$ cat config.mk
export PLATFORM = asap7
export DESIGN_NAME = multicycle_sequencer
export DESIGN_NICKNAME = d
export VERILOG_FILES = /design/src/rtl/multicycle_sequencer.sv
export SDC_FILE = /design/constraint.sdc
export NUM_CORES = 1
export LEC_CHECK = 0
export BUFFER_PORTS_ARGS = -buffer_cell BUFx2_ASAP7_75t_R
export CAP_MARGIN = 20
export CORE_UTILIZATION = 40
export CORNER = BC
export CTS_BUF_LIST = BUFx2_ASAP7_75t_R BUFx4_ASAP7_75t_R BUFx8_ASAP7_75t_R
export DETAILED_ROUTE_END_ITERATION = 10
export MAX_ROUTING_LAYER = M5
export SYNTH_ARGS = -nofsm -noshare
export SYNTH_HDL_FRONTEND = slang
export SYNTH_SLANG_ARGS = --single-unit
$ cat constraint.sdc
# times in ps, capacitances in fF
create_clock -name clk -period 290 [get_ports clk]
set_clock_uncertainty 10 [all_clocks]
set_input_delay 29 -clock clk [delete_from_list [all_inputs] [get_ports clk]]
set_output_delay 29 -clock clk [all_outputs]
set_load 10 [all_outputs]
$ cat src/rtl/multicycle_sequencer.sv
// multicycle_sequencer
//   Multi-cycle control sequencer for the RV datapath. Walks each instruction
//   through FETCH -> DECODE -> EXEC -> (MEM) -> WB, shares one memory port
//   between instruction fetch and data access, and issues the state-changing
//   datapath strobes. Mux selects still come from Control_Unit.
//
// Parameters
//   TIMEOUT     max cycles mem_req may wait for mem_ready before trapping (>=2)
//   CNT_W       width of the retired-instruction counter
//
// Ports
//   clk          system clock, rising edge
//   rst_n        asynchronous active-low reset
//   run          1 = keep fetching, 0 = stop at next instruction boundary
//   opcode       6-bit opcode field from IR
//   ctrl_regwen  RegWEn from Control_Unit for the current instruction
//   mem_ready    memory completes the current access this cycle
//   pc_we        PC load strobe
//   ir_we        IR load strobe
//   rf_we        register file write strobe
//   mem_req      memory access request
//   mem_we       memory write (meaningful only with mem_req)
//   addr_sel     memory address mux: 0 = PC, 1 = ALU result
//   state        current FSM state (debug)
//   halted       block is in TRAP
//   trap_cause   00 none, 01 illegal opcode, 10 fetch timeout, 11 data timeout
//   instr_count  retired-instruction count (wraps)
module multicycle_sequencer #(
    parameter int unsigned TIMEOUT = 16,
    parameter int unsigned CNT_W   = 32
) (
    input  logic             clk,
    input  logic             rst_n,
    input  logic             run,
    input  logic [5:0]       opcode,
    input  logic             ctrl_regwen,
    input  logic             mem_ready,
    output logic             pc_we,
    output logic             ir_we,
    output logic             rf_we,
    output logic             mem_req,
    output logic             mem_we,
    output logic             addr_sel,
    output logic [2:0]       state,
    output logic             halted,
    output logic [1:0]       trap_cause,
    output logic [CNT_W-1:0] instr_count
);

    typedef enum logic [2:0] {
        IDLE   = 3'd0,
        FETCH  = 3'd1,
        DECODE = 3'd2,
        EXEC   = 3'd3,
        MEM    = 3'd4,
        WB     = 3'd5,
        TRAP   = 3'd7
    } state_t;

    localparam logic [5:0] OP_R      = 6'b011001;
    localparam logic [5:0] OP_I      = 6'b001001;
    localparam logic [5:0] OP_LOAD   = 6'b000001;
    localparam logic [5:0] OP_STORE  = 6'b010001;
    localparam logic [5:0] OP_BRANCH = 6'b110001;
    localparam logic [5:0] OP_LUI    = 6'b011011;
    localparam logic [5:0] OP_JAL    = 6'b110111;

    localparam int unsigned         WAIT_W    = (TIMEOUT > 2) ? $clog2(TIMEOUT) : 1;
    localparam logic [WAIT_W-1:0]   WAIT_LAST = WAIT_W'(TIMEOUT - 1);

    state_t             state_q, state_d;
    logic [1:0]         cause_q, cause_d;
    logic [WAIT_W-1:0]  wait_q;
    logic [CNT_W-1:0]   count_q;
    logic               count_inc;

    // Instruction class captured in DECODE so later states do not depend on
    // the opcode input staying meaningful.
    logic               is_load_q, is_store_q, is_branch_q;
    logic               op_legal;

    always_comb begin
        op_legal = (opcode == OP_R)     || (opcode == OP_I)      ||
                   (opcode == OP_LOAD)  || (opcode == OP_STORE)  ||
                   (opcode == OP_BRANCH)|| (opcode == OP_LUI)    ||
                   (opcode == OP_JAL);
    end

    always_ff @(posedge clk or negedge rst_n) begin
        if (!rst_n) begin
            state_q     <= IDLE;
            cause_q     <= 2'b00;
            wait_q      <= '0;
            count_q     <= '0;
            is_load_q   <= 1'b0;
            is_store_q  <= 1'b0;
            is_branch_q <= 1'b0;
        end else begin
            state_q <= state_d;
            cause_q <= cause_d;
            // Clearing on every state change covers entry to FETCH and MEM.
            if (state_d != state_q) begin
                wait_q <= '0;
            end else if (mem_req && !mem_ready) begin
                wait_q <= wait_q + 1'b1;
            end
            if (count_inc) begin
                count_q <= count_q + 1'b1;
            end
            if (state_q == DECODE) begin
                is_load_q   <= (opcode == OP_LOAD);
                is_store_q  <= (opcode == OP_STORE);
                is_branch_q <= (opcode == OP_BRANCH);
            end
        end
    end

    always_comb begin
        state_d   = state_q;
        cause_d   = cause_q;
        pc_we     = 1'b0;
        ir_we     = 1'b0;
        rf_we     = 1'b0;
        mem_req   = 1'b0;
        mem_we    = 1'b0;
        addr_sel  = 1'b0;
        halted    = 1'b0;
        count_inc = 1'b0;

        case (state_q)
            IDLE: begin
                if (run) begin
                    state_d = FETCH;
                end
            end
            FETCH: begin
                mem_req = 1'b1;
                // A late mem_ready on the last wait cycle beats the timeout.
                if (mem_ready) begin
                    ir_we   = 1'b1;
                    state_d = DECODE;
                end else if (wait_q == WAIT_LAST) begin
                    state_d = TRAP;
                    cause_d = 2'b10;
                end
            end
            DECODE: begin
                if (op_legal) begin
                    state_d = EXEC;
                end else begin
                    state_d = TRAP;
                    cause_d = 2'b01;
                end
            end
            EXEC: begin
                state_d = (is_load_q || is_store_q) ? MEM : WB;
            end
            MEM: begin
                mem_req  = 1'b1;
                addr_sel = 1'b1;
                mem_we   = is_store_q;
                if (mem_ready) begin
                    if (is_store_q) begin
                        // Stores retire straight from MEM; there is no WB.
                        pc_we     = 1'b1;
                        count_inc = 1'b1;
                        state_d   = run ? FETCH : IDLE;
                    end else begin
                        state_d = WB;
                    end
                end else if (wait_q == WAIT_LAST) begin
                    state_d = TRAP;
                    cause_d = 2'b11;
                end
            end
            WB: begin
                rf_we     = ctrl_regwen && !is_store_q && !is_branch_q;
                pc_we     = 1'b1;
                count_inc = 1'b1;
                state_d   = run ? FETCH : IDLE;
            end
            TRAP: begin
                halted = 1'b1;
            end
            default: begin
                state_d = IDLE;
            end
        endcase
    end

    assign state       = state_q;
    assign trap_cause  = cause_q;
    assign instr_count = count_q;

endmodule

$ cat asap7_excerpts/config.mk
# From asap7/config.mk (excerpt)
# A value set with ?= is a default, which the design's own settings replace.
export DONT_USE_CELLS          = *x1p*_ASAP7* *xp*_ASAP7*
export DONT_USE_CELLS          += SDF* ICG*
export PLACE_DENSITY ?= 0.60
export MIN_ROUTING_LAYER       ?= M2
export MIN_CLK_ROUTING_LAYER   ?= M4
export MAX_ROUTING_LAYER       ?= M7
$ cat asap7_excerpts/tech.lef
# From asap7/lef/asap7_tech_1x_201209.lef (excerpt)
LAYER M1
  TYPE ROUTING ;
  DIRECTION VERTICAL ;
  PITCH 0.036 ;
  WIDTH 0.018 ;
END M1
LAYER M2
  TYPE ROUTING ;
  DIRECTION HORIZONTAL ;
  WIDTH 0.018 ;
  PITCH 0.045 0.036 ;
END M2
LAYER M3
  TYPE ROUTING ;
  DIRECTION VERTICAL ;
  PITCH 0.036 ;
  WIDTH 0.018 ;
END M3
LAYER M4
  TYPE ROUTING ;
  DIRECTION HORIZONTAL ;
  PITCH 0.048 ;
  WIDTH 0.024 ;
END M4
LAYER M5
  TYPE ROUTING ;
  DIRECTION VERTICAL ;
  PITCH 0.048 ;
  WIDTH 0.024 ;
END M5
LAYER M6
  TYPE ROUTING ;
  DIRECTION HORIZONTAL ;
  PITCH 0.064 ;
  WIDTH 0.032 ;
END M6
LAYER M7
  TYPE ROUTING ;
  DIRECTION VERTICAL ;
  PITCH 0.064 ;
  WIDTH 0.032 ;
  TYPE ROUTING ;
  DIRECTION VERTICAL ;
END M7
# From asap7/lef/asap7sc7p5t_28_R_1x_220121a.lef (excerpt)
SITE asap7sc7p5t
  CLASS CORE ;
  SIZE 0.054 BY 0.270 ;
END asap7sc7p5t
$ cat asap7_excerpts/setRC.tcl
# From asap7/setRC.tcl (excerpt)
# kohm/um and fF/um, for estimates until the routed wires are extracted.
set_layer_rc -layer M2 -resistance 4.62311E-02 -capacitance 1.84542E-01
set_layer_rc -layer M3 -resistance 3.63251E-02 -capacitance 1.53955E-01
set_layer_rc -layer M4 -resistance 2.03083E-02 -capacitance 1.89434E-01
set_layer_rc -layer M5 -resistance 1.93005E-02 -capacitance 1.71593E-01
set_layer_rc -layer M6 -resistance 1.18619E-02 -capacitance 1.76146E-01
set_layer_rc -layer M7 -resistance 1.25311E-02 -capacitance 1.47030E-01
set_wire_rc -signal -resistance 3.23151E-02 -capacitance 1.73323E-01
set_wire_rc -clock -resistance 5.13971E-02 -capacitance 1.44549E-01
$ cat asap7_excerpts/cells.lib
/* Excerpt of the cell library that the flow read, with its values unchanged. It holds, for a
   selection of cell families, the type with the most total area after synthesis (run 1). Some cells
   of the worst setup path after synthesis (run 1) are included. Delay tables are given for some
   arcs of that path, cut to the rows and columns near its slews and loads. Of an arc's conditions,
   only those that set its delay on the path are kept. Further tables are examples, with their first
   few index points only. All files have the units and conditions of the first. Other cells,
   attributes and tables are omitted. */
/* asap7/lib/NLDM/asap7sc7p5t_INVBUF_RVT_FF_nldm_220122.lib.gz */
library (asap7sc7p5t_INVBUF_RVT_FF_nldm_211120) {
  delay_model : table_lookup;
  capacitive_load_unit (1,ff);
  leakage_power_unit : "1pW";
  time_unit : "1ps";
  voltage_unit : "1V";
  nom_temperature : 0;
  nom_voltage : 0.77;
  operating_conditions (PVT_0P77V_0C) {
    process : 1;
    temperature : 0;
    voltage : 0.77;
  }
  lu_table_template (delay_template_7x7_x1) {
    variable_1 : input_net_transition;
    variable_2 : total_output_net_capacitance;
  }
  cell (INVx1_ASAP7_75t_R) {
    area : 0.04374;
    leakage_power () {
      value : 32.6162;
    }
    pin (Y) {
      direction : output;
      function : "!A";
      timing () {
        related_pin : "A";
        timing_sense : negative_unate;
        timing_type : combinational;
        cell_fall (delay_template_7x7_x1) {
          index_1 ("10, 20, 40, 80");
          index_2 ("11.52, 23.04, 46.08");
          values ( \
            "31.2557, 57.8164, 110.967", \
            "34.4354, 61.0358, 114.182", \
            "40.9069, 67.4718, 120.526", \
            "53.035, 80.1167, 133.667" \
          );
        }
      }
    }
    pin (A) {
      direction : input;
      capacitance : 0.683716;
      rise_capacitance : 0.683678;
      fall_capacitance : 0.683716;
    }
  }
}
/* asap7/lib/NLDM/asap7sc7p5t_OA_RVT_FF_nldm_211120.lib.gz */
library (asap7sc7p5t_OA_RVT_FF_nldm_211120) {
  lu_table_template (delay_template_7x7_x1) {
    variable_1 : input_net_transition;
    variable_2 : total_output_net_capacitance;
  }
  cell (OA222x2_ASAP7_75t_R) {
    area : 0.17496;
    pin (Y) {
      direction : output;
      function : "(A1 * B1 * C1) + (A1 * B1 * C2) + (A1 * B2 * C1) + (A1 * B2 * C2) + (A2 * B1 * C1) + (A2 * B1 * C2) + (A2 * B2 * C1) + (A2 * B2 * C2)";
      timing () {
        related_pin : "A1";
        timing_sense : positive_unate;
        timing_type : combinational;
        when : "(!A2 * !B1 * B2 * !C1 * C2)";
        cell_fall (delay_template_7x7_x1) {
          index_1 ("5, 10, 20, 40");
          index_2 ("2.88, 5.76");
          values ( \
            "22.932, 27.5359", \
            "24.3398, 28.9416", \
            "27.4622, 32.0663", \
            "32.9721, 37.6597" \
          );
        }
      }
    }
    pin (A1) {
      direction : input;
      capacitance : 0.652848;
      rise_capacitance : 0.652653;
      fall_capacitance : 0.652848;
    }
    pin (A2) {
      direction : input;
      capacitance : 0.609361;
      rise_capacitance : 0.601483;
      fall_capacitance : 0.609361;
    }
    pin (B1) {
      direction : input;
      capacitance : 0.608128;
      rise_capacitance : 0.608128;
      fall_capacitance : 0.601265;
    }
    pin (B2) {
      direction : input;
      capacitance : 0.56258;
      rise_capacitance : 0.561227;
      fall_capacitance : 0.56258;
    }
    pin (C1) {
      direction : input;
      capacitance : 0.611638;
      rise_capacitance : 0.611638;
      fall_capacitance : 0.604465;
    }
    pin (C2) {
      direction : input;
      capacitance : 0.578249;
      rise_capacitance : 0.577228;
      fall_capacitance : 0.578249;
    }
  }
}
/* asap7/lib/NLDM/asap7sc7p5t_SIMPLE_RVT_FF_nldm_211120.lib.gz */
library (asap7sc7p5t_SIMPLE_RVT_FF_nldm_250407) {
  lu_table_template (delay_template_7x7) {
    variable_1 : input_net_transition;
    variable_2 : total_output_net_capacitance;
  }
  cell (AND3x1_ASAP7_75t_R) {
    area : 0.08748;
    pin (Y) {
      direction : output;
      function : "(A * B * C)";
      timing () {
        related_pin : "B";
        timing_sense : positive_unate;
        timing_type : combinational;
        cell_rise (delay_template_7x7) {
          index_1 ("10, 20, 40, 80");
          index_2 ("0.72, 1.44");
          values ( \
            "17.7186, 20.3156", \
            "19.5793, 22.1907", \
            "22.2795, 24.9614", \
            "26.2325, 28.9676" \
          );
        }
      }
    }
    pin (A) {
      direction : input;
      capacitance : 0.653322;
      rise_capacitance : 0.652422;
      fall_capacitance : 0.653322;
    }
    pin (B) {
      direction : input;
      capacitance : 0.612447;
      rise_capacitance : 0.612447;
      fall_capacitance : 0.601276;
    }
    pin (C) {
      direction : input;
      capacitance : 0.645417;
      rise_capacitance : 0.645417;
      fall_capacitance : 0.633478;
    }
  }
  cell (NAND3x1_ASAP7_75t_R) {
    area : 0.16038;
    pin (Y) {
      direction : output;
      function : "(!A) + (!B) + (!C)";
      timing () {
        related_pin : "C";
        timing_sense : negative_unate;
        timing_type : combinational;
        cell_rise (delay_template_7x7) {
          index_1 ("5, 10, 20");
          index_2 ("0.72, 1.44");
          values ( \
            "10.8829, 12.9302", \
            "12.5021, 14.5585", \
            "15.8824, 17.9823" \
          );
        }
      }
    }
    pin (A) {
      direction : input;
      capacitance : 1.42068;
      rise_capacitance : 1.41627;
      fall_capacitance : 1.42068;
    }
    pin (B) {
      direction : input;
      capacitance : 1.38196;
      rise_capacitance : 1.38196;
      fall_capacitance : 1.33708;
    }
    pin (C) {
      direction : input;
      capacitance : 1.33341;
      rise_capacitance : 1.33341;
      fall_capacitance : 1.28371;
    }
  }
  cell (OR3x1_ASAP7_75t_R) {
    area : 0.08748;
    pin (Y) {
      direction : output;
      function : "(A) + (B) + (C)";
      timing () {
        related_pin : "A";
        timing_sense : positive_unate;
        timing_type : combinational;
        cell_fall (delay_template_7x7) {
          index_1 ("40, 80");
          index_2 ("1.44, 2.88");
          values ( \
            "29.1725, 33.542", \
            "35.8486, 40.2492" \
          );
        }
      }
    }
    pin (A) {
      direction : input;
      capacitance : 0.653695;
      rise_capacitance : 0.653695;
      fall_capacitance : 0.652467;
    }
    pin (B) {
      direction : input;
      capacitance : 0.613187;
      rise_capacitance : 0.60146;
      fall_capacitance : 0.613187;
    }
    pin (C) {
      direction : input;
      capacitance : 0.646268;
      rise_capacitance : 0.633163;
      fall_capacitance : 0.646268;
    }
  }
  cell (XNOR2x2_ASAP7_75t_R) {
    area : 0.16038;
    cell_leakage_power : 154.365;
    leakage_power () {
      value : 154.365;
    }
    pin (Y) {
      direction : output;
      function : "(A * B) + (!A * !B)";
    }
    pin (A) {
      direction : input;
      capacitance : 1.08224;
      rise_capacitance : 1.07583;
      fall_capacitance : 1.08224;
    }
    pin (B) {
      direction : input;
      capacitance : 1.01434;
      rise_capacitance : 1.01434;
      fall_capacitance : 0.918217;
    }
  }
}
/* asap7/lib/NLDM/asap7sc7p5t_SEQ_RVT_FF_nldm_220123.lib */
library (asap7sc7p5t_SEQ_RVT_FF_nldm_220123) {
  lu_table_template (delay_template_7x7) {
    variable_1 : input_net_transition;
    variable_2 : total_output_net_capacitance;
  }
  power_lut_template (passive_power_template_7x1) {
    variable_1 : input_transition_time;
  }
  cell (DFFASRHQNx1_ASAP7_75t_R) {
    area : 0.37908;
    leakage_power () {
      value : 190.671;
    }
    pin (QN) {
      direction : output;
      function : "IQN";
      timing () {
        related_pin : "CLK";
        timing_sense : non_unate;
        timing_type : rising_edge;
        cell_rise (delay_template_7x7) {
          index_1 ("5, 10");
          index_2 ("2.88, 5.76");
          values ( \
            "46.3054, 55.9834", \
            "47.8334, 57.5094" \
          );
        }
      }
    }
    pin (CLK) {
      direction : input;
      capacitance : 0.503152;
      rise_capacitance : 0.503152;
      fall_capacitance : 0.502958;
      internal_power () {
        when : "(!D * !RESETN * !SETN * !QN)";
        rise_power (passive_power_template_7x1) {
          index_1 ("5, 10");
          values ( \
            "0.3345, 0.32966" \
          );
        }
      }
    }
    pin (D) {
      direction : input;
      capacitance : 0.623429;
      rise_capacitance : 0.623429;
      fall_capacitance : 0.620511;
    }
    pin (RESETN) {
      direction : input;
      capacitance : 0.802909;
      rise_capacitance : 0.802909;
      fall_capacitance : 0.800303;
    }
    pin (SETN) {
      direction : input;
      capacitance : 1.16446;
      rise_capacitance : 1.16211;
      fall_capacitance : 1.16446;
    }
    ff (IQN,IQNN) {
      clear : "!SETN";
      clocked_on : "CLK";
      next_state : "!D";
      preset : "!RESETN";
    }
  }
}
# Use of the excerpt's cells after synthesis (run 1)
# synth_cell_usage
cell	n	total_area_um2
DFFASRHQNx1	44	16.680
XNOR2x2	20	3.208
INVx1	45	1.968
OR3x1	19	1.662
AND3x1	5	0.437
OA222x2	1	0.175
NAND3x1	1	0.160
other types (30)	106	12.087
all cells	241	36.377

# Slew, load and delay along the worst setup path after synthesis (run 1)
# Ideal clock, no wire load.
# synth_path_start
kind	register to register
launch_clock_arrival_ps	0.0
# synth_arcs
cell	pins	edge_in_out	in_slew_ps	load_fF	arc_delay_ps	t_out_ps
DFFASRHQNx1	CLK -> QN	rise -> rise	0.0	3.99	48.5	48.5
INVx1	A -> Y	rise -> fall	33.7	12.57	41.3	89.8
OR3x1	A -> Y	fall -> fall	64.9	2.44	36.4	126.2
OA222x2	A1 -> Y	fall -> fall	18.0	2.98	27.0	153.2
NAND3x1	C -> Y	fall -> rise	13.8	0.52	13.2	166.4
AND5x1	D -> Y	rise -> rise	15.0	2.37	35.0	201.3
AND3x1	B -> Y	rise -> rise	21.7	0.62	19.5	220.8
# synth_capture
arrival_ps	220.8
required_time_ps	265.1
slack_ps	44.3

==> summary by stage, run 1 <==
Layout
Of the cells placed in the final design, the portion with a size suffix greater than 1 is 35.8%. Once layout is complete, the utilization of the core stands at 49.8%. The synthesis-to-layout area growth is 23.0%. The total number of nets in the final design is 356. The count of cells in the finished layout, fillers not included, comes to ~420. The number of antenna diodes in the final layout is 0.

Worst setup path
In this design, the stage delay of the slowest critical-path cell is 70 ps. The kind of cell adding the most delay to the critical path is flip-flops. The count of buffer and inverter cells on the critical path is 3.

The worst setup path is launched from a register. Along the worst path, the maximum fanout reaches 10. The worst reg2reg path startpoint is state[0].

Across all register-to-register paths, the minimum setup slack is 40 ps. The kind of end point of the critical path is an output port. The slowest cell on the critical path is DFFASRHQNx1.

The critical path goes through INVx1 > BUFx3 > AND5x1 > BUFx2. For the worst setup path, the data required time is 251 ps. The critical path is of the reg -> out type. The worst register-to-register path ends at instr_count[28]. The critical path arrival is 211 ps. The worst register-to-register path has a depth of 6.

Timing
The slack of the critical path is 39.6 ps. Setup violations remaining at the end of the flow were counted as 0. The minimum period implied by the final worst setup slack is 250 ps. The aggregate negative setup slack is 0 ps. In the finished design, the share of the clock period the worst path needs comes to 86.3%. The final hold violation count was 0. At the pin with the least slew margin, the transition time is 155 ps.

For this run, the top clock speed supported by timing is between 3000 and 4000 MHz. Headroom to the max-slew limit came out at 51.4%. The max-slew violation count is 0.

Setup repair after global routing left no endpoint under its margin.

GRT
After global routing the overflow that remains totals 0. The first global-routing pass estimated 1.03 mm of wire. For this run, the total global-route usage over all layers was measured as 7.64%.

The via count of the first global-routing pass is around 2.3k. Entering global routing, the biggest net connects 45 pins.

Power and ir drop
The cell leakage power is 24.3 nW. The maximum vdd ir drop is ~6000 uV. The power density over the cells is between 15000 and 20000 nW/um^2.

The post-route total power is 0.875 mW.

Route
Dividing the detail-routed wire length by the instance count gives 1.52 microns. The DRC violation count after routing is 0. The via count of the routed design is 2443. The first TritonRoute pass finished after 2 iterations. Wires add up to between 600 and 700 microns.

The number of routed nets with antenna violations is 0. After detailed routing, the number of vias per cell comes to 5.87. The detailed router's first-iteration violation count is between 50 and 60.

Clock network
Counting the buffers created by CTS gives 5. The CTS tree is done. The H-tree was split into 2 levels.

In this run the clock root is driven by a BUFx2. The number of buffers inserted to repair setup after CTS is 0. The number of clock sinks is 44.

The clock latency of the later-clocked register in the worst-skew pair is 41 ps. Clock-pin slew was measured on the worst setup and hold paths at 29 ps. The deepest clock path buffer count is 2.

Placed design
The count of buffers from port buffering is 54. At the end of routability-driven placement, the weighted congestion stood at 0.561. The half-perimeter wire length after detailed placement is between 400 and 500 microns. The placement-stage worst setup slack is 46.3 ps.

The placed instance count is 405.

Floorplan
55 I/O pins were placed. The row count is 35. The area of the placeable core is 89.8 sq um. The initial utilization of the core area, before any placement, comes to just over 40%. The floorplan die area is 133 sq um. The die span in x is 11.5 microns. The die height is 11.5 microns.

Synthesis
In the synthesized netlist, the number of instances is 241. Of all flip-flops after synthesis, the portion carrying an async set or reset was 100%. Sequential elements use approximately 46% of the synthesized area.

The count of warnings emitted by yosys is 1. The number of different library cells used by synthesis comes to 37. The average instance in the mapped netlist occupies 0.151 sq um. Among all flip-flop cells after synthesis, the most frequent one is DFFASRHQNx1. In this run the cell area of the synthesized design comes to between 30 and 40 sq um. After synthesis the netlist holds a flip-flop and latch count of 44.

Run status
The flow ran to the end, and the final reports show no timing, DRC or antenna violations.

Job
The number of maximum-capacitance violations is 0.

Worst hold path
In this run the worst hold path is classified as in -> async.
[through the flow]
step / instance area [sq um] / hold WS, ps
floorplan: 38.3 / 2.10
global placement: 43.8 / 28.4
detailed placement: 43.8 / 28.6
CTS: 44.8 / 5.20
global route: 44.8 / 5.23
finish: 44.8 / 2.09
[cell usage after synthesis (4+ instances only)]
cell type,instances,share of area [%]
OR2x2,5,1.2
NOR2x1,5,1.2
XNOR2x1,7,3.4
AO21x1,5,1.2
XNOR2x2,20,8.8
AND2x2,12,2.9
NAND2x1,5,1.2
OR3x1,19,4.6
DFFASRHQNx1,44,46
AND3x1,5,1.2
OR4x1,16,4.5
INVx1,45,5.4
BUFx6f,4,1.6
OR5x1,4,1.3
OAI21x1,12,3.8
[where the power goes]
part | total, mW | internal, mW | switching [mW] | leakage (nW)
Sequential | 0.290 | 0.238 | 0.0515 | 5.19
Combinational | 0.454 | 0.167 | 0.286 | 18.6
Clock | 0.131 | 0.0565 | 0.0748 | 0.571
[registers in the layout (all words and copies together) (netlist names)]
signal and cells:
is_store_q 1, instr_count 32, state 3, is_branch_q 1
trap_cause 2, wait_q 4, is_load_q 1
[area by class of cell]
type	count	area [sq um]
tie	44	1.92
fill	512	45.1
tap	70	2.04
clock inverter	1	0.0729
clock buffer	7	0.714
multi-input combinational	141	16.5
timing repair buffer	62	4.59
inverter	47	2.19
sequential	44	16.7
[timing repair]
item	in CTS	in global routing
gates resized for setup	0	0
endpoints found under the hold margin	2	0
hold buffers	3	0
[worst reg2reg max path: cells and delay by family, from the launching register on]
kind	cells	stage delay [ps]
buf+inv	1	22
simple gates	3	95
xor+xnor	1	10
flops	1	70
compound gates	1	30
[worst max-delay path by stage]
stage | start | end | cells after the start
finish | state[0] | rf_we | 4
global route | state[0] | rf_we | 4
CTS | state[0] | rf_we | 4
detailed placement | state[0] | instr_count[29] | 6
global placement | state[2] | wait_q[0] | 6
floorplan | state[1] | wait_q[0] | 6
[cell families (layout without fill, tap and decap cells)]
logic type / after synthesis / in the layout / synth area share, %
simple gates: 83 / 83 / 22.3
buf+inv: 55 / 117 / 8.54
flops: 44 / 44 / 45.9
compound gates: 29 / 29 / 10.1
xor+xnor: 29 / 29 / 13.1
other cells: 1 / 44 / 0.120
[layout by cell type, fill, tap and decap left out, drive strengths merged, types with 3 or more instances in the layout]
master      n
BUF        69
INV        48
DFFASRHQN  44
TIEHI      44
XNOR2      27
OR3        22
OR4        17
AND2       12
OAI21      12
NAND2       6
AO21        5
NOR2        5
AND3        5
OR2         5
OR5         4
AOI211      3
[per-layer routing]
metal | wire length, microns | share of wire (%) | global-route usage (%) | vias to the layer above
M7 | 0 | 0 | - | -
M6 | 0 | 0 | - | 0
M5 | 21 | 3.3 | 1.70 | 0
M4 | 44 | 7.0 | 2.15 | 30
M3 | 300 | 47 | 11.4 | 109
M2 | 266 | 42 | 13.5 | 1353
M1 | - | - | - | 951
Power figures use the tool's default switching activity.
==> run 2: changes to the inputs <==
--- a/config.mk
+++ b/config.mk
@@ -11,7 +11,6 @@
 export CORNER = BC
 export CTS_BUF_LIST = BUFx2_ASAP7_75t_R BUFx4_ASAP7_75t_R BUFx8_ASAP7_75t_R
 export DETAILED_ROUTE_END_ITERATION = 10
-export MAX_ROUTING_LAYER = M5
 export SYNTH_ARGS = -nofsm -noshare
 export SYNTH_HDL_FRONTEND = slang
 export SYNTH_SLANG_ARGS = --single-unit
==> summary by stage, run 2 (synthesis results as in run 1) <==
Run status
The run finished, with violations left. The checks that failed: hold timing.

Layout
The synthesis-to-layout area growth is 22.4%. The number of diodes is 0 (unchanged). The fill cell total of the finished layout is 506 (-1.2%). The final design utilization is 49.6% (-0.24 points). The library cell used most frequently in the layout, excluding fill and tap cells, is BUFx2.

The total number of nets in the final design was 356 (unchanged). Leaving out fill and tap cells, the most frequent cells in the layout are BUFx2, INVx1, DFFASRHQNx1, TIEHIx1, XNOR2x2. The number of flip-flops under the largest register name was 32 (unchanged).

The fraction of layout instances using a drive strength above 1 is 35.8% (unchanged).

Worst hold path
The class of the tightest hold or removal check is in -> async.

Route
The DRC violation count after routing is 0 (unchanged). The via count of the routed design is 2443 (unchanged). The number of routed nets with antenna violations was 0 (unchanged).

The average wire per standard cell was 1.54 microns (+1.6%). The average via count per standard cell is 5.87 (unchanged). The detailed router's first-iteration violation count is 96 (+71%). The number of detailed-routing iterations run before antenna repair is 4 (+2). The overall routed net length was 642 microns (+1.6%).

Clock network
The tree is rooted in a BUFx2. The deepest clock path buffer count was 2 (unchanged). The clock transition time at the flip-flop clock pins of the worst setup and hold paths is 28 ps (about the same).

TritonCTS built the clock tree. The total clock buffers created by CTS came to 5 (unchanged). The clock latency of the later-clocked register in the worst-skew pair is 41 ps (about the same). The total number of H-tree levels is 2 (unchanged). The number of clock sinks is 44 (unchanged). The number of buffers inserted to repair setup after CTS is 0 (unchanged).

Floorplan
The die span in x is 11.5 microns (unchanged). The floorplan die area is 133 sq um (unchanged). The total I/O pin count is 55 (unchanged).

The die height is 11.5 microns (unchanged). The row count is 35 (unchanged). The effective utilization at floorplan is 40.5% (unchanged). The area of the placeable core is 89.8 sq um (unchanged).

Timing
The worst-case headroom to the max-slew limit is 48.9% (-2.5 points). The max-slew violation count came to 0 (unchanged). The aggregate negative setup slack is 0 ps (unchanged). The worst slack on hold paths is -4.60 ps (-6.70 ps). The actual slew at the worst max-slew pin is 164 ps (+8.15 ps). The minimum period implied by the final worst setup slack is 249 ps (-1.09 ps).

The final setup violation count is 0 (unchanged). The final hold violation count is 4 (+4). Setup repair after global routing left no endpoint under its margin. The top achievable clock speed is 4010 MHz (+0.44%). The fraction of the cycle the final worst path needs was 86.0% (-0.38 points).

Placed design
The count of buffers from port buffering came to 54 (unchanged). The routability congestion estimate from global placement is 0.529 (-5.8%). The half-perimeter wire length after detailed placement was 499 microns (+1.3%).

GRT
The maximum number of pins on one net before global-route repair is 45 (unchanged). The sum of overflow across all layers after global routing came to 0 (unchanged). The wire length of the first global-routing pass was 1.09 mm (+5.7%).

The total routing usage reported by global routing is 6.14% (-1.5 points). The via count of the first global-routing pass is 2409 (+5.9%).

Worst setup path
The required time at the endpoint of the critical path is 251 ps (about the same). The critical path arrival is 210 ps (about the same). The element type at the critical path start is a register.

The critical setup path kind is reg -> out. The highest net fanout along the worst path is 10 (unchanged). The worst setup path is captured at an output port.

Power and ir drop
The cell-internal power was 0.437 mW (-5.5%). The switching fraction of total power came to 48.6% (+1.4 points). The power density over the cells is 19100 nW/um^2 (-2.4%).

The clock network fraction of design power was 12.4% (-2.6 points). The total net switching power is 0.413 mW (+0.14%). The maximum vdd ir drop is 6330 uV (+7.9%). The cell leakage power is 24.1 nW (-0.94%). The combinational power share is 53.5% (+1.6 points).

The sequential cell fraction of total power was 34.1% (+1.0 points).

Job
The number of maximum-capacitance violations is 0 (unchanged).
==> run 2: changes by cell type in the layout (fill, tap and decap cells not counted) <==
cell	change
BUFx8	-2
BUFx2	+1
INVx2	+1
==> run 2: critical path, cell delays in order (launching register included) <==
cell and delay, ps:
DFFASRHQNx1 71, INVx1 17, BUFx3 23, AND5x1 30, BUFx2 27
==> run 2: per-stage QoR <==
stage / instance area, sq um / setup WS [ps] / instances / total power, mW
final: 44.5 / 40.7 / 416 / 0.850
after global routing: 44.5 / 33.4 / 416 / 0.878
after CTS: 44.5 / 40.7 / 416 / 0.854
after detailed placement: 43.8 / 46.6 / 405 / 0.750
after global placement: 43.8 / 47.8 / 405 / 0.749
after floorplan: 38.3 / 44.3 / 284 / 0.676
==> run 2: layout make-up <==
cell class	count	area (sq um)	area share, %
tap	70	2.04	4.58
timing repair buffer	62	4.59	10.3
sequential	44	16.7	37.4
tie	44	1.92	4.32
clock buffer	6	0.437	0.982
clock inverter	2	0.131	0.295
multi-input combinational	141	16.5	37.2
inverter	47	2.19	4.91
==> run 2: power by group through the flow <==
stage / clock, mW / sequential, mW / combinational, mW
2_1_floorplan: 0 / 0.277 / 0.398
3_3_place_gp: 0 / 0.296 / 0.454
3_5_place_dp: 0 / 0.296 / 0.454
4_1_cts: 0.108 / 0.290 / 0.456
5_1_grt: 0.114 / 0.294 / 0.470
6_report: 0.106 / 0.290 / 0.455
==> run 2: worst paths after layout <==
kind	slack [ps]	cells after the start	end	start
max	41	4	rf_we	state[0]
min	-5	1	trap_cause[0]	rst_n
max reg2reg	42	6	instr_count[24]	state[0]
min reg2reg	28	1	trap_cause[1]	trap_cause[1]
max in group asynchronous	235	1	state[0]	rst_n
min in group clk	11	4	state[0]	run
==> run 2: routing by layer <==
layer | wire length [microns] | track usage [%]
M5 | 24 | 2.17
M2 | 258 | 13.8
M3 | 305 | 12.0
M7 | 0 | 0
M4 | 53 | 2.21
M6 | 0 | 0
==> run 2: repair_timing <==
action | CTS | global route
resized for setup | 0 | 0
hold buffers | 3 | 0
hold endpoints to repair | 2 | 0
==> run 3: changes to the inputs <==
--- a/config.mk
+++ b/config.mk
@@ -5,6 +5,7 @@
 export SDC_FILE = /design/constraint.sdc
 export NUM_CORES = 1
 export LEC_CHECK = 0
+export ABC_AREA = 1
 export BUFFER_PORTS_ARGS = -buffer_cell BUFx2_ASAP7_75t_R
 export CAP_MARGIN = 20
 export CORE_UTILIZATION = 40
==> summary by stage, run 3 <==
Layout
The final non-filler cell area is 50.7 sq um (+14%). The number of flip-flops under the largest register name is 32 (unchanged). The number of non-filler instances in the completed layout is 488 (+17%). The fraction of layout instances using a drive strength above 1 is 29.0% (-6.9 points).

In the layout the commonest cells are BUFx2, INVx1, DFFASRHQNx1, TIEHIx1, NOR2x1. The fill cell total of the finished layout came to 586 (+16%). The final design utilization is 49.5% (-0.12 points). The most common library cell in the layout ignoring fill and taps is BUFx2. The total number of nets in the final design is 424 (+19%).

The number of diodes is 0 (unchanged). The combined area of the multi-input logic cells was 22.0 sq um (+33%). The synthesis-to-layout area growth is 19.8%. The combined flip-flop and latch cell area came to 16.7 sq um (unchanged).

Placed design
The routability congestion estimate from global placement came to 0.552 (+4.5%). The half-perimeter wire length after detailed placement is 628 microns (+26%). The area after detailed placement was 49.9 sq um (+14%). The count of buffers from port buffering came to 54 (unchanged). The placed instance count is 479 (+18%).

Route
The via count of the routed design is 2749 (+13%). The number of detailed-routing iterations run before antenna repair is 3 (-1). The overall routed net length came to 769 microns (+20%). The number of routed nets with antenna violations is 0 (unchanged). The detailed router's first-iteration violation count is 63 (-34%). The DRC violation count after routing is 0 (unchanged). The average wire per standard cell is 1.58 microns (+2.1%).

The average via count per standard cell was 5.63 (-4.1%).

GRT
The wire length of the first global-routing pass is 1.29 mm (+18%). The maximum number of pins on one net before global-route repair was 45 (unchanged). The via count of the first global-routing pass was 2671 (+11%). The total routing usage reported by global routing is 6.59% (+0.45 points). The sum of overflow across all layers after global routing is 0 (unchanged).

Worst setup path
In this run the critical register-to-register path is launched from state[0]. The highest net fanout along the worst path is 9 (-1). Traced cell by cell, the critical path runs through AOI211x1 > NAND2x2 > INVx8 > BUFx2. The slowest cell on the critical path is DFFASRHQNx1. The critical setup path kind is reg -> out.

The count of buffer and inverter cells on the critical path came to 2 (-1). The element type at the critical path start is a register. Grouping stages by cell kind, the critical path spends the most delay in flip-flops. In this run the critical register-to-register path is captured at instr_count[15]. The critical path arrival is 226 ps (+15 ps). The required time at the endpoint of the critical path is 251 ps (about the same). The register-to-register setup slack came to 31 ps (-11 ps). The worst reg-to-reg path cell count is 7 (+1).

The peak per-stage delay on the critical path is 57 ps (-13 ps). The kind of end point of the critical path is an output port.

Clock network
The deepest clock path buffer count is 2 (unchanged). The total clock buffers created by CTS is 5 (unchanged). The total number of H-tree levels came to 2 (unchanged). The number of buffers inserted to repair setup after CTS is 0 (unchanged). The cell chosen for the clock root is BUFx2. The post-cts gate resize count was 0 (unchanged). The number of clock sinks is 44 (unchanged). The number of hold buffers added after cts is 0 (-3).

TritonCTS built the clock tree. The clock transition time at the flip-flop clock pins of the worst setup and hold paths is 32 ps (+3 ps). The clock latency of the later-clocked register in the worst-skew pair is 42 ps (about the same).

Synthesis
The sequential element share of the synthesized area is 39.4% (-6.4 points). The most common flop cell mapped by yosys is DFFASRHQNx1. The post-synthesis cell count is 308 (+28%). The proportion of synthesized flip-flops having asynchronous set or reset is 100% (unchanged). By area the synthesized netlist is led by DFFASRHQNx1, NOR2x1, XOR2x2. The post-synthesis share of cell area spent on and, or, nand and nor gates is 32.4% (+10 points). The count of warnings emitted by yosys is 1 (unchanged). Ranked by instance count, the synthesized netlist is headed by INVx1, DFFASRHQNx1, NOR2x1, NAND2x1, XOR2x2. After synthesis, the largest family of logic cells by area is simple AND/OR/NAND/NOR gates. The area fraction in compound gates after synthesis is 9.68% (-0.42 points).

The proportion of netlist area held by the largest area contributor is 39.4% (-6.4 points). Among all cell types in the netlist, the one instantiated most often is INVx1. The area share of xor/xnor cells in the synthesized design is 9.96% (-3.1 points). The netlist area before placement came to 42.3 sq um (+16%). The distinct cell type count of the synthesized netlist was 33 (-11%). The largest total area in the synthesized netlist belongs to DFFASRHQNx1. The post-synthesis average cell area came to 0.137 sq um (-9.0%). The flop and latch count out of synthesis is 44 (unchanged). The adder-cell area share of the yosys netlist is 0% (unchanged).

Power and ir drop
The post-route total power is 0.780 mW (-8.2%). The cell leakage power was 27.1 nW (+12%). The maximum vdd ir drop was 4040 uV (-36%). The power density over the cells is 15400 nW/um^2 (-19%).

Floorplan
The die span in x is 12.3 microns (+6.5%). The die height is 12.3 microns (+6.5%). The total I/O pin count was 55 (unchanged). The area of the placeable core was 102 sq um (+14%). The effective utilization at floorplan came to 41.3% (+0.79 points). The row count is 37 (+5.7%). The floorplan die area is 151 sq um (+13%).

Timing
Setup repair after global routing left no endpoint under its margin. The minimum period implied by the final worst setup slack is 265 ps (+15.2 ps). The aggregate negative setup slack came to 0 ps (unchanged). The final setup violation count was 0 (unchanged).

The top achievable clock speed came to 3780 MHz (-5.8%). The worst-case headroom to the max-slew limit came to 53.7% (+4.8 points). The fraction of the cycle the final worst path needs came to 91.2% (+5.3 points). The actual slew at the worst max-slew pin came to 148 ps (-15.3 ps). The max-slew violation count is 0 (unchanged). The final hold violation count is 0 (-4).

Run status
The flow ran to the end, and the final reports show no timing, DRC or antenna violations.

Worst hold path
The class of the tightest hold or removal check is in -> async.

Job
The number of maximum-capacitance violations came to 0 (unchanged).
## run 3: cell count changes after synthesis, sizes merged, moves of 7 or more
cell / before / now
NAND2: 6 / 37
OR4: 17 / 2
INV: 47 / 61
OR3: 22 / 0
NOR2: 5 / 43
NAND3: 1 / 8
NOR3: 2 / 11
XOR2: 2 / 24
XNOR2: 27 / 2
AND3: 5 / 17
## run 3: per-layer routing
metal	share of wire [%]	wire length, microns	vias up	track usage [%]
M5	3.8	29	0	2.03
M6	0	0	0	0
M4	8.1	62	30	2.47
M2	43	332	1491	16.0
M3	45	344	118	12.0
M7	0	0	-	0
M1	-	-	1110	-
## run 3: worst max-delay path by stage
stage	start	endpoint	depth (start not counted)
finish	state[0]	pc_we	4
global route	state[1]	pc_we	6
CTS	state[0]	pc_we	4
detailed placement	state[0]	instr_count[15]	7
floorplan	state[1]	instr_count[15]	10
global placement	state[0]	instr_count[15]	7
## run 3: final cells by class
type | count | share of cell area (%)
inverter | 61 | 5.75
tie | 44 | 3.80
tap | 74 | 4.26
clock buffer | 6 | 1.06
sequential | 44 | 32.9
timing repair buffer | 58 | 8.42
multi-input combinational | 199 | 43.5
clock inverter | 2 | 0.345
## run 3: logic make-up after synthesis
family          count (synthesis)
buf+inv                        64
simple gates                  136
flops                          44
other cells                     1
xor+xnor                       26
compound gates                 37
## run 3: report_power, final
group / switching [mW] / internal [mW] / total (mW)
registers: 0.0290 / 0.190 / 0.219
logic: 0.307 / 0.131 / 0.438
clock network: 0.0791 / 0.0442 / 0.123
total: 0.415 / 0.365 / 0.780
## run 3: through the flow
stage                     hold slack [ps]  worst slack [ps]
after global placement               28.5              42.4
after floorplan                      2.10              31.5
after CTS                           0.698              24.8
after global routing                 1.26              16.7
final                               0.802              25.5
after detailed placement             28.7              37.7
